### src/rtl/matmul_pkg.sv
// Shared types and helpers for the matrix-multiply engine.
// Holds the FSM state type, accumulator width rule and result reduction.
package matmul_pkg;

  typedef enum logic [1:0] {
    IDLE,
    MAC,
    FLUSH,
    OUT
  } state_t;

  // Accumulator width: product width plus growth for K terms.
  function automatic int acc_w(input int dw, input int k);
    return 2 * dw + $clog2(k);
  endfunction

  // Clamp to the ow-bit signed range when sat is set; otherwise pass
  // through so the caller's truncation wraps in two's complement.
  function automatic logic signed [63:0] fit(
    input logic signed [63:0] v,
    input int                 ow,
    input bit                 sat
  );
    longint mx;
    longint mn;
    mx = (longint'(1) <<< (ow - 1)) - 1;
    mn = -mx - 1;
    if (sat && v > mx) return mx;
    if (sat && v < mn) return mn;
    return v;
  endfunction

endpackage

### src/rtl/mac_unit.sv
// Two-stage signed multiply-accumulate: registered product, then accumulate.
// Ports: clk, reset (sync, active-low), clr, en, a, b in; acc out.
module mac_unit
  import matmul_pkg::*;
#(
  parameter int DW    = 8,
  parameter int K     = 4,
  parameter int ACC_W = acc_w(DW, K)
) (
  input  logic                    clk,
  input  logic                    reset,
  input  logic                    clr,
  input  logic                    en,
  input  logic signed [DW-1:0]    a,
  input  logic signed [DW-1:0]    b,
  output logic signed [ACC_W-1:0] acc
);

  localparam int PW = 2 * DW;

  logic signed [PW-1:0] prod;
  logic                 pv;

  always_ff @(posedge clk) begin
    if (!reset) begin
      prod <= '0;
      pv   <= 1'b0;
      acc  <= '0;
    end else begin
      prod <= PW'(a) * PW'(b);
      pv   <= en;
      if (clr) acc <= '0;
      else if (pv) acc <= acc + ACC_W'(prod);
    end
  end

endmodule

### src/rtl/matmul_engine.sv
// Computes C = A x B from internal operand stores, streaming C row-major.
// Ports: clk, reset, wr_* store writes, start, busy, done, c_* stream.
// Option MATMUL_ENGINE_SAT_EN: clamp results instead of wrapping.
module matmul_engine
  import matmul_pkg::*;
#(
  parameter  int M     = 4,
  parameter  int K     = 4,
  parameter  int N     = 4,
  parameter  int DW    = 8,
  parameter  int OUT_W = 16,
  localparam int MX    = (M * K > K * N) ? M * K : K * N,
  localparam int AW    = (MX > 1) ? $clog2(MX) : 1
) (
  input  logic             clk,
  input  logic             reset,
  input  logic             wr_en,
  input  logic             wr_sel,
  input  logic [AW-1:0]    wr_addr,
  input  logic [DW-1:0]    wr_data,
  input  logic             start,
  output logic             busy,
  output logic             done,
  output logic             c_valid,
  input  logic             c_ready,
  output logic [OUT_W-1:0] c_data,
  output logic             c_last
);

`ifdef MATMUL_ENGINE_SAT_EN
  localparam bit SAT = 1'b1;
`else
  localparam bit SAT = 1'b0;
`endif

  localparam int ACC_W = acc_w(DW, K);
  localparam int AIW   = (M * K > 1) ? $clog2(M * K) : 1;
  localparam int BIW   = (K * N > 1) ? $clog2(K * N) : 1;
  localparam int IW    = (M > 1) ? $clog2(M) : 1;
  localparam int JW    = (N > 1) ? $clog2(N) : 1;
  localparam int KW    = (K > 1) ? $clog2(K) : 1;

  localparam logic [IW-1:0] I_LAST = IW'(M - 1);
  localparam logic [JW-1:0] J_LAST = JW'(N - 1);
  localparam logic [KW-1:0] K_LAST = KW'(K - 1);

  logic signed [DW-1:0] a_mem [0:M*K-1];
  logic signed [DW-1:0] b_mem [0:K*N-1];

  state_t             state;
  logic [IW-1:0]      i;
  logic [JW-1:0]      j;
  logic [KW-1:0]      k;
  logic               fl;
  logic [AIW-1:0]     a_idx;
  logic [BIW-1:0]     b_idx;
  logic               clr;
  logic               en;
  logic signed [ACC_W-1:0] acc;

  // Stores are deliberately not reset.
  always_ff @(posedge clk) begin
    if (reset && wr_en && !busy) begin
      if (!wr_sel && int'(wr_addr) < M * K)
        a_mem[wr_addr[AIW-1:0]] <= wr_data;
      if (wr_sel && int'(wr_addr) < K * N)
        b_mem[wr_addr[BIW-1:0]] <= wr_data;
    end
  end

  always_comb begin
    a_idx = AIW'(int'(i) * K + int'(k));
    b_idx = BIW'(int'(k) * N + int'(j));
    en    = (state == MAC);
    // Clear on a new run and on each element handshake.
    clr   = (state == IDLE && start) || (state == OUT && c_ready);
  end

  mac_unit #(
    .DW   (DW),
    .K    (K),
    .ACC_W(ACC_W)
  ) u_mac (
    .clk  (clk),
    .reset(reset),
    .clr  (clr),
    .en   (en),
    .a    (a_mem[a_idx]),
    .b    (b_mem[b_idx]),
    .acc  (acc)
  );

  always_ff @(posedge clk) begin
    if (!reset) begin
      state   <= IDLE;
      busy    <= 1'b0;
      done    <= 1'b0;
      c_valid <= 1'b0;
      c_last  <= 1'b0;
      c_data  <= '0;
      i       <= '0;
      j       <= '0;
      k       <= '0;
      fl      <= 1'b0;
    end else begin
      done <= 1'b0;
      unique case (state)
        IDLE: begin
          if (start) begin
            state <= MAC;
            busy  <= 1'b1;
            i     <= '0;
            j     <= '0;
            k     <= '0;
          end
        end
        MAC: begin
          if (k == K_LAST) begin
            k     <= '0;
            fl    <= 1'b0;
            state <= FLUSH;
          end else begin
            k <= k + 1'b1;
          end
        end
        // Two cycles drain the product register into the accumulator.
        FLUSH: begin
          if (fl) begin
            state   <= OUT;
            c_valid <= 1'b1;
            c_data  <= OUT_W'(fit(64'(acc), OUT_W, SAT));
            c_last  <= (i == I_LAST) && (j == J_LAST);
          end else begin
            fl <= 1'b1;
          end
        end
        OUT: begin
          if (c_ready) begin
            c_valid <= 1'b0;
            c_last  <= 1'b0;
            if (c_last) begin
              state <= IDLE;
              busy  <= 1'b0;
              done  <= 1'b1;
              i     <= '0;
              j     <= '0;
            end else begin
              state <= MAC;
              if (j == J_LAST) begin
                j <= '0;
                i <= i + 1'b1;
              end else begin
                j <= j + 1'b1;
              end
            end
          end
        end
      endcase
    end
  end

endmodule

### config.mk
export PLATFORM = ihp-sg13g2
export DESIGN_NAME = matmul_engine
export DESIGN_NICKNAME = d
export VERILOG_FILES = /design/src/rtl/matmul_pkg.sv /design/src/rtl/mac_unit.sv /design/src/rtl/matmul_engine.sv
export SDC_FILE = /design/constraint.sdc
export NUM_CORES = 1
export LEC_CHECK = 0
export BUFFER_PORTS_ARGS = -buffer_cell sg13g2_buf_2
export CAP_MARGIN = 10
export CORE_ASPECT_RATIO = 2
export CORE_MARGIN = 20
export CORE_UTILIZATION = 57
export DETAILED_ROUTE_END_ITERATION = 7
export HOLD_SLACK_MARGIN = 0.06
export PLACE_DENSITY = 0.79
export SLEW_MARGIN = 30
export SYNTH_ARGS = -nofsm -noshare
export SYNTH_HDL_FRONTEND = slang
export SYNTH_SLANG_ARGS = --single-unit
### constraint.sdc
create_clock -name clk -period 3.1 [get_ports clk]
set_input_delay 0 -clock clk [delete_from_list [all_inputs] [get_ports clk]]
set_output_delay 0 -clock clk [all_outputs]
set_load 0.01 [all_outputs]
==> results.py, run 1 <==
metrics = {
    "status": {
        "status": "finished with violations",
        "violations": "hold timing, setup timing",
    },
    "power": {
        "peakVddDrop_mv": 8.14,
        "power_density_nw_per_um2": 269,
        "p_leak_uw": 1.40,
        "finalPower_uw": 11300,
    },
    "detailed_routing": {
        "wl_per_cell_microns": 29.0,
        "postRouteWirelength_microns": 73200,
        "first_iter_violations": 1340,
        "wl_metal4_microns": 9600,
        "viasPerCell": 6.29,
        "final_antenna_net_count": 0,
        "metal3_length_microns": 21200,
        "wl_metal2_microns": 42300,
        "vias": 15900,
        "first_pass_iters": 5,
        "drc_errors": 0,
    },
    "worst_setup_path": {
        "start_kind": "flop",
        "crit_top_cell": "nand3_1",
        "cp_data_arrival_time_ns": 3.41,
        "required_ns": 3.25,
        "cp_max_fo": 6,
        "worstSetupPathType": "flop to flop",
        "crit_slowest_cell": "mux4_1",
        "cpPeakStageDelay_ns": 0.26,
        "end_kind": "flop",
    },
    "global_route": {
        "grt_overflow": 0,
        "first_global_vias": 15100,
        "grt_pass1_wl_microns": 110000,
        "grt_antenna_before_repair": 0,
        "grt_max_degree": 9,
        "grt_usage_pct": 11.6,
    },
    "floorplanning": {
        "die_area_sq_um": 82800,
        "die_w_microns": 214,
        "num_rows": 91,
        "taps": 0,
        "die_y_microns": 388,
        "start_util_pct": 57.7,
        "coreArea_sq_um": 59600,
        "io_pins": 38,
    },
    "final_layout": {
        "design_area_sq_um": 42100,
        "final_nets": 2546,
        "final_cells": 2527,
        "drive_above_1_share_pct": 10.3,
        "area_delta_synth_final_pct": 22.4,
        "antennaDiodeCount": 0,
    },
    "worst_hold_path": {
        "hold_path.class": "primary input to flop",
    },
    "placement": {
        "place_hpwl_microns": 57200,
        "gp_congestion": 0.495,
        "placed_cell_area_sq_um": 38700,
        "io_buffers": 37,
        "dp.cells": 2379,
    },
    "clock_network": {
        "root_buffer": "buf_16",
        "numCtsBuffers": 49,
        "holdBufCountCts": 13,
        "cts.clk_slew.worst_paths_ns": 0.02,
        "cts_tree": "done",
        "insertion_delay_ns": 0.27,
        "htreeDepth": 3,
        "clockBufferDepth": 3,
        "clkSinkCount": 318,
    },
    "sta": {
        "fmax_ghz": 0.307,
        "hold_slack_ns": -0.0267,
        "worst_slew_pin_slew_ns": 0.714,
        "finalSetupViolations": 7,
        "finalSetupTns_ns": -0.919,
        "grt_setup_unrepaired": "true",
        "finalMaxSlewViolations": 0,
        "final.min_clock_period_ns": 3.26,
        "post-route-period-util_pct": 105,
        "hold_viol_final": 3,
        "worst_slack_ns": -0.160,
        "slew_headroom_pct": 71.5,
        "drv_fanout": 0,
        "clock_skew_ns": 0.0107,
    },
    "logic_synthesis": {
        "synthTopCellsByArea": "dfrbpq_1, mux2_1, mux4_1",
        "yosys_warnings": 1,
        "netlist.area_leader.share_pct": 45.3,
        "syn_avg_cell_area_sq_um": 19.0,
        "syn_inst": 1810,
        "synth-seq-cells": 318,
        "ys_seq_area_share_pct": 45.3,
        "yosysTopAreaCell": "dfrbpq_1",
        "ys_types": 41,
        "synthFlopType": "dfrbpq_1",
        "synth_area_sq_um": 34400,
    },
    "flow_run": {
        "cap_viol_max_count": 0,
    },
}
## layout make-up
class	count	area, sq um
tie cells	318	2310
clock buffers	49	2220
inverters	20	111
clock inverters	1	7.26
multi-input cells	1242	16400
fillers	2538	17500
flip-flops and latches	318	15600
repair buffers	579	5480
## worst paths after layout
| kind | startpoint | slack (ns) | endpoint | cells past startpoint |
|---|---|---|---|---|
| worst max register to register | j[0] | -0.16 | u_mac.prod[15] | 25 |
| worst min register to register | c_data[6] | 0.30 | c_data[6] | 2 |
| worst max-delay path | j[0] | -0.16 | u_mac.prod[15] | 25 |
| worst min-delay path | reset | -0.03 | u_mac.prod[12] | 2 |
## registers in the layout, summed over array words and instances, names as in the netlist
register	flops
a_mem	128
b_mem	128
c_data	16
u_mac.acc	16
u_mac.prod	16
i	2
j	2
k	2
state	2
busy	1
c_last	1
c_valid	1
done	1
fl	1
u_mac.pv	1
## cell usage in the layout (no fill, tap or decap), types with 6 or more instances in the layout
cell type      count
a21o_1            15
a21oi_1           69
a21oi_2            9
a221oi_1          23
a22oi_1           70
and2_1            60
and2_2             6
and4_1             7
buf_1            408
buf_16            58
buf_2            103
buf_4             13
buf_8             33
dfrbpq_1         313
dlygate4sd3_1     13
inv_1             19
mux2_1           263
mux4_1            65
nand2_1          122
nand2_2            7
nand2b_1          24
nand3_1           52
nand3b_1          11
nor2_1           117
nor2b_1           20
nor2b_2            8
nor3_1            35
nor3_2             7
o21ai_1           87
or2_1             17
tiehi            318
xnor2_1           73
xor2_1            44
## logic make-up after synthesis
family,synth area share [%]
and+or+nand+nor,13.1
muxes,21.1
DFF,45.3
AOI/OAI and AO/OA,8.21
buffers and inverters,7.43
xor gates and xnor gates,4.93
other,0.0211
## repair_timing
action,in CTS,in global routing
gates resized for setup,44,23
setup endpoints to repair,6,9
setup buffers,54,33
pin swaps,68,54
endpoints found under the hold margin,38,3
## synth_stat cells, types with 6 or more instances
master / number
a21o_1: 16
a21oi_1: 72
a21oi_2: 6
a221oi_1: 23
a22oi_1: 70
and2_1: 65
and4_1: 7
buf_1: 140
buf_16: 8
buf_2: 45
buf_4: 21
buf_8: 15
dfrbpq_1: 318
inv_1: 19
mux2_1: 263
mux4_1: 65
nand2_1: 128
nand2b_1: 24
nand3_1: 52
nand3b_1: 11
nor2_1: 119
nor2b_1: 24
nor3_1: 40
o21ai_1: 87
or2_1: 17
xnor2_1: 73
xor2_1: 44
## per-stage QoR
step           setup WS [ns]  utilization (%)
6_report              -0.160             70.7
3_3_place_gp          -0.133             64.8
3_5_place_dp          -0.200             64.8
5_1_grt               -0.413             70.7
2_1_floorplan          0.182                -
4_1_cts              -0.0913             70.0
## where the power goes
group / internal [uW] / switching [uW] / total, uW
Combinational: 770 / 773 / 1540
Clock: 2300 / 1190 / 3490
Sequential: 6130 / 166 / 6300
## layer usage
layer   GRT usage [%]  part of all wire, %
Metal2           34.6                   58
Metal3           11.7                   29
Metal4           3.21                   13
Metal5              0                0.048
## critical path: cells and delay by family, from the launching register on
family,cells,cell delay (ns)
flops,1,0.20
mux,2,0.39
compound gates,4,0.46
buf+inv,8,0.82
simple gates,11,1.24
(Power assumes the default switching activity.)
==> inputs of run 2 (changes only) <==
--- a/config.mk
+++ b/config.mk
@@ -7,12 +7,13 @@
 export LEC_CHECK = 0
 export BUFFER_PORTS_ARGS = -buffer_cell sg13g2_buf_2
 export CAP_MARGIN = 10
+export CELL_PAD_IN_SITES_DETAIL_PLACEMENT = 1
+export CELL_PAD_IN_SITES_GLOBAL_PLACEMENT = 1
 export CORE_ASPECT_RATIO = 2
-export CORE_MARGIN = 20
-export CORE_UTILIZATION = 57
+export CORE_UTILIZATION = 47
 export DETAILED_ROUTE_END_ITERATION = 7
 export HOLD_SLACK_MARGIN = 0.06
-export PLACE_DENSITY = 0.79
+export PLACE_DENSITY_LB_ADDON = 0.1
 export SLEW_MARGIN = 30
 export SYNTH_ARGS = -nofsm -noshare
 export SYNTH_HDL_FRONTEND = slang
==> results.py, run 2 (synthesized netlist as in run 1, its figures left out) <==
metrics = {
    "sta": {
        "hold_slack_ns": 0.294,
        "hold_viol_final": 0,
        "post-route-period-util_pct": 108,
        "final.min_clock_period_ns": 3.34,
        "worst_slew_pin_slew_ns": 0.747,
        "slew_headroom_pct": 70.2,
        "clock_skew_ns": 0.00759,
        "worst_slack_ns": -0.242,
        "finalSetupViolations": 8,
        "grt_setup_unrepaired": "true",
        "finalMaxSlewViolations": 0,
        "finalSetupTns_ns": -1.43,
        "fmax_ghz": 0.299,
        "drv_fanout": 0,
    },
    "final_layout": {
        "area_delta_synth_final_pct": 22.8,
        "final_cell_mix": "buf_1, tiehi, dfrbpq_1",
        "layout_commonest_cell": "buf_1",
        "design_area_sq_um": 42300,
        "drive_above_1_share_pct": 10.8,
        "final_nets": 2556,
        "antennaDiodeCount": 0,
        "nFillCells": 4580,
    },
    "worst_setup_path": {
        "worstSetupPathType": "flop to flop",
        "r2r-start": "i[1]",
        "cp_data_arrival_time_ns": 3.50,
        "end_kind": "flop",
        "cp-startpoint": "i[1]",
        "required_ns": 3.25,
        "reg2reg_depth": 23,
        "cp_max_fo": 7,
        "rrSetupSlack_ns": -0.24,
        "start_kind": "flop",
        "worstReg2RegEnd": "u_mac.prod[14]",
    },
    "clock_network": {
        "numCtsBuffers": 49,
        "clkSinkCount": 318,
        "cts_tree": "done",
        "insertion_delay_ns": 0.28,
        "root_buffer": "buf_16",
        "cts.clk_slew.worst_paths_ns": 0.03,
        "htreeDepth": 3,
        "clockBufferDepth": 3,
    },
    "power": {
        "power.share.sequential_pct": 55.0,
        "p_int_uw": 9220,
        "power.switching_uw": 2210,
        "power_density_nw_per_um2": 271,
        "finalPower_uw": 11400,
        "pwr-share-comb_pct": 14.0,
        "p_clk_share_pct": 31.0,
        "p_leak_uw": 1.90,
        "p_sw_share_pct": 19.4,
        "peakVddDrop_mv": 5.39,
    },
    "global_route": {
        "grt_antenna_before_repair": 0,
        "grt_overflow": 0,
        "first_global_vias": 15500,
        "grt_pass1_wl_microns": 118000,
        "grt_usage_pct": 10.9,
        "grt_max_degree": 9,
    },
    "placement": {
        "place_hpwl_microns": 63900,
        "io_buffers": 37,
        "dp_slack_ns": -0.422,
        "placed_cell_area_sq_um": 38900,
        "gp_congestion": 0.502,
    },
    "detailed_routing": {
        "first_pass_iters": 7,
        "drc_errors": 0,
        "wl_per_cell_microns": 31.4,
        "postRouteWirelength_microns": 79600,
        "wl_metal2_microns": 49400,
        "viasPerCell": 6.12,
        "final_antenna_net_count": 0,
        "metal3_length_microns": 23300,
        "vias": 15500,
        "first_iter_violations": 1031,
        "wl_metal4_microns": 6950,
    },
    "status": {
        "violations": "setup timing",
        "status": "finished with violations",
    },
    "floorplanning": {
        "io_pins": 38,
        "coreArea_sq_um": 72200,
        "die_w_microns": 226,
        "start_util_pct": 47.7,
        "taps": 0,
        "die_y_microns": 418,
        "num_rows": 100,
        "die_area_sq_um": 94500,
    },
    "flow_run": {
        "cap_viol_max_count": 0,
    },
    "worst_hold_path": {
        "whs_path_depth": 2,
        "hold_path.class": "flop to flop",
        "hold_path_end": "c_data[10]",
        "min-delay-start": "c_data[10]",
    },
}
-- run 2: metrics by stage --
| step | util, % | instances |
|---|---|---|
| after detailed placement | 53.8 | 2383 |
| after CTS | 57.9 | 2496 |
| final | 58.5 | 2537 |
| after global placement | 53.8 | 2383 |
| after floorplan | - | 2127 |
| after global routing | 58.5 | 2537 |
-- run 2: cell type report --
class / instances / area (sq um) / share of cell area, %
tie: 318 / 2310 / 5.46
clock inverter: 1 / 7.26 / 0.0172
clock buffer: 49 / 2220 / 5.26
timing repair buffer: 589 / 5600 / 13.3
sequential: 318 / 15600 / 36.9
multi-input combinational: 1242 / 16400 / 38.9
inverter: 20 / 111 / 0.262
-- run 2: power groups by stage --
stage	Sequential [uW]	Clock, uW	Combinational, uW
floorplan	6260	0	1020
global placement	6320	0	1440
detailed placement	6340	0	1490
CTS	6300	3560	1550
global route	6320	3710	1730
finish	6290	3540	1600
-- run 2: worst max-delay path by stage --
| stage | endpoint | slack (ns) |
|---|---|---|
| after floorplan | u_mac.prod[14] | 0.18 |
| after global placement | u_mac.prod[14] | -0.45 |
| after detailed placement | u_mac.prod[14] | -0.42 |
| after CTS | u_mac.prod[15] | -0.13 |
| after global routing | u_mac.prod[14] | -0.50 |
| final | u_mac.prod[14] | -0.24 |
-- run 2: what timing repair did --
item	in CTS	in global routing
setup endpoints to repair	7	10
hold endpoints to repair	45	0
pin swaps	55	55
setup buffers	54	42
hold buffers	11	0
gates resized for setup	34	22
-- run 2: worst max-delay path: stages (launching register included) --
cell and delay (ns):
dfrbpq_1 0.32, nor2b_1 0.20, buf_8 0.12, a22oi_1 0.07, buf_2 0.11, buf_8 0.09, a22oi_1 0.18, xor2_1 0.20
buf_2 0.11, xnor2_1 0.10, nor3_2 0.15, buf_2 0.12, nor3_2 0.05, o21ai_1 0.16, nand3b_1 0.20, buf_1 0.13
a21oi_2 0.11, and2_1 0.11, a221oi_1 0.04, a221oi_1 0.23, nor2b_2 0.10, o21ai_1 0.07, a21o_1 0.13, and3_1 0.11
-- run 2: layer usage --
layer | part of all wire [%] | GRT usage, %
Metal2 | 62 | 32.3
Metal3 | 29 | 11.3
Metal4 | 8.7 | 2.41
Metal5 | 0.0050 | 0
==> inputs of run 3 (changes only) <==
--- a/config.mk
+++ b/config.mk
@@ -10,10 +10,12 @@
 export CELL_PAD_IN_SITES_DETAIL_PLACEMENT = 1
 export CELL_PAD_IN_SITES_GLOBAL_PLACEMENT = 1
 export CORE_ASPECT_RATIO = 2
+export CORE_MARGIN = 20
 export CORE_UTILIZATION = 47
 export DETAILED_ROUTE_END_ITERATION = 7
 export HOLD_SLACK_MARGIN = 0.06
 export PLACE_DENSITY_LB_ADDON = 0.1
+export SETUP_SLACK_MARGIN = 0.15
 export SLEW_MARGIN = 30
 export SYNTH_ARGS = -nofsm -noshare
 export SYNTH_HDL_FRONTEND = slang
==> results.py, run 3 (synthesized netlist as in run 1, its figures left out) <==
metrics = {
    "status": {
        "status": "finished with violations",
        "violations": "setup timing",
    },
    "worst_setup_path": {
        "start_kind": "flop",
        "cp_data_arrival_time_ns": 3.53,
        "end_kind": "flop",
        "crit_slowest_cell": "mux4_1",
        "worstReg2RegEnd": "u_mac.prod[13]",
        "worstSetupPathType": "flop to flop",
        "required_ns": 3.25,
        "r2r-start": "k[1]",
        "cpPeakStageDelay_ns": 0.27,
        "crit_top_cell": "buf_1",
        "cp_max_fo": 6,
        "rrSetupSlack_ns": -0.28,
        "reg2reg_depth": 25,
    },
    "detailed_routing": {
        "metal3_length_microns": 24000,
        "vias": 15800,
        "first_iter_violations": 1014,
        "wl_metal4_microns": 5840,
        "first_pass_iters": 4,
        "viasPerCell": 6.20,
        "top_layer": "Metal5",
        "postRouteWirelength_microns": 81100,
        "wl_metal2_microns": 51200,
        "final_antenna_net_count": 0,
        "drc_errors": 0,
        "wl_per_cell_microns": 31.8,
    },
    "clock_network": {
        "insertion_delay_ns": 0.28,
        "clkSinkCount": 318,
        "root_buffer": "buf_16",
        "clockBufferDepth": 3,
        "cts_tree": "done",
        "numCtsBuffers": 49,
        "cts.clk_slew.worst_paths_ns": 0.03,
        "htreeDepth": 3,
    },
    "sta": {
        "slew_headroom_pct": 68.8,
        "grt_setup_unrepaired": "true",
        "post-route-period-util_pct": 109,
        "finalSetupViolations": 7,
        "fmax_ghz": 0.295,
        "clock_skew_ns": 0.0114,
        "final.min_clock_period_ns": 3.38,
        "hold_viol_final": 0,
        "worst_slew_pin_slew_ns": 0.782,
        "worst_slack_ns": -0.285,
        "drv_fanout": 0,
        "finalMaxSlewViolations": 0,
    },
    "placement": {
        "dp_slack_ns": -0.262,
        "io_buffers": 37,
        "gp_congestion": 0.514,
        "placed_cell_area_sq_um": 39100,
        "place_hpwl_microns": 65000,
    },
    "final_layout": {
        "drive_above_1_share_pct": 11.8,
        "final_cell_mix": "buf_1, tiehi, dfrbpq_1",
        "layout_commonest_cell": "buf_1",
        "nFillCells": 4546,
        "area_delta_synth_final_pct": 23.6,
        "design_area_sq_um": 42500,
        "final_util_pct": 58.9,
        "antennaDiodeCount": 0,
        "final_nets": 2565,
    },
    "flow_run": {
        "cap_viol_max_count": 0,
    },
    "power": {
        "finalPower_uw": 11400,
        "peakVddDrop_mv": 8.48,
        "power_density_nw_per_um2": 269,
        "p_leak_uw": 1.89,
    },
    "floorplanning": {
        "die_w_microns": 231,
        "num_rows": 100,
        "die_area_sq_um": 97800,
        "start_util_pct": 47.7,
        "coreArea_sq_um": 72200,
        "io_pins": 38,
        "taps": 0,
        "die_y_microns": 423,
    },
    "worst_hold_path": {
        "hold_path.class": "flop to flop",
        "whs_path_depth": 2,
        "hold_path_end": "c_data[14]",
        "min-delay-start": "c_data[14]",
    },
    "global_route": {
        "grt_usage_pct": 10.8,
        "grt_max_degree": 9,
        "grt_pass1_wl_microns": 120000,
        "first_global_vias": 15700,
        "grt_overflow": 0,
        "grt_antenna_before_repair": 0,
    },
}
-- run 3: changes by cell type in the layout (fill, tap and decap cells not counted), sizes merged --
cell	before	now
buf	627	635
dlygate4sd3	11	12
-- run 3: worst max path at each step --
stage | end | slack (ns) | cells after the start | from
3_3_place_gp | u_mac.prod[14] | -0.16 | 20 | k[1]
4_1_cts | u_mac.prod[15] | -0.19 | 21 | j[0]
6_report | u_mac.prod[13] | -0.28 | 25 | k[1]
5_1_grt | u_mac.prod[13] | -0.54 | 28 | k[0]
3_5_place_dp | u_mac.prod[15] | -0.26 | 21 | k[1]
2_1_floorplan | u_mac.prod[14] | 0.18 | 23 | k[1]
-- run 3: repair_timing --
action / 4_1_cts / 5_1_grt
setup buffers: 49 / 39
pin swaps: 53 / 65
cloned: 0 / 0
endpoints found under the setup margin: 9 / 10
gates resized for setup: 36 / 40
hold endpoints to repair: 45 / 0
hold buffers: 12 / 0
-- run 3: critical path: cells and delay by family (launching register included) --
kind                   cells  cell delay (ns)
AO/OA/AOI/OAI              6             0.85
buffers and inverters      8             0.80
AND/OR/NAND/NOR            7             0.70
XOR/XNOR                   3             0.43
multiplexers               1             0.27
flip-flops                 1             0.19
-- run 3: power breakdown --
part	total (uW)	switching (uW)	internal [uW]
clock	3540	1240	2300
combinational	1610	805	809
sequential	6300	169	6130
-- run 3: layout make-up --
type	instances	area, sq um	share of cell area [%]
clock inverters	1	7.26	0.0171
clock buffers	49	2220	5.23
inverters	20	111	0.260
flip-flops and latches	318	15600	36.7
multi-input cells	1242	16400	38.6
tie cells	318	2310	5.43
repair buffers	598	5880	13.8
-- run 3: routing by layer --
metal / up-vias / track usage [%]
Metal3: 528 / 11.2
Metal5: - / 0
Metal1: 7810 / -
Metal2: 7446 / 33.5
Metal4: 2 / 1.43
-- run 3: per-stage QoR --
step	setup TNS, ns	hold WS [ns]	cells
floorplan	0	0.167	2127
global placement	-0.612	0.211	2396
detailed placement	-1.30	0.212	2396
CTS	-1.02	0.254	2507
global route	-3.41	0.274	2546
finish	-1.67	0.296	2546
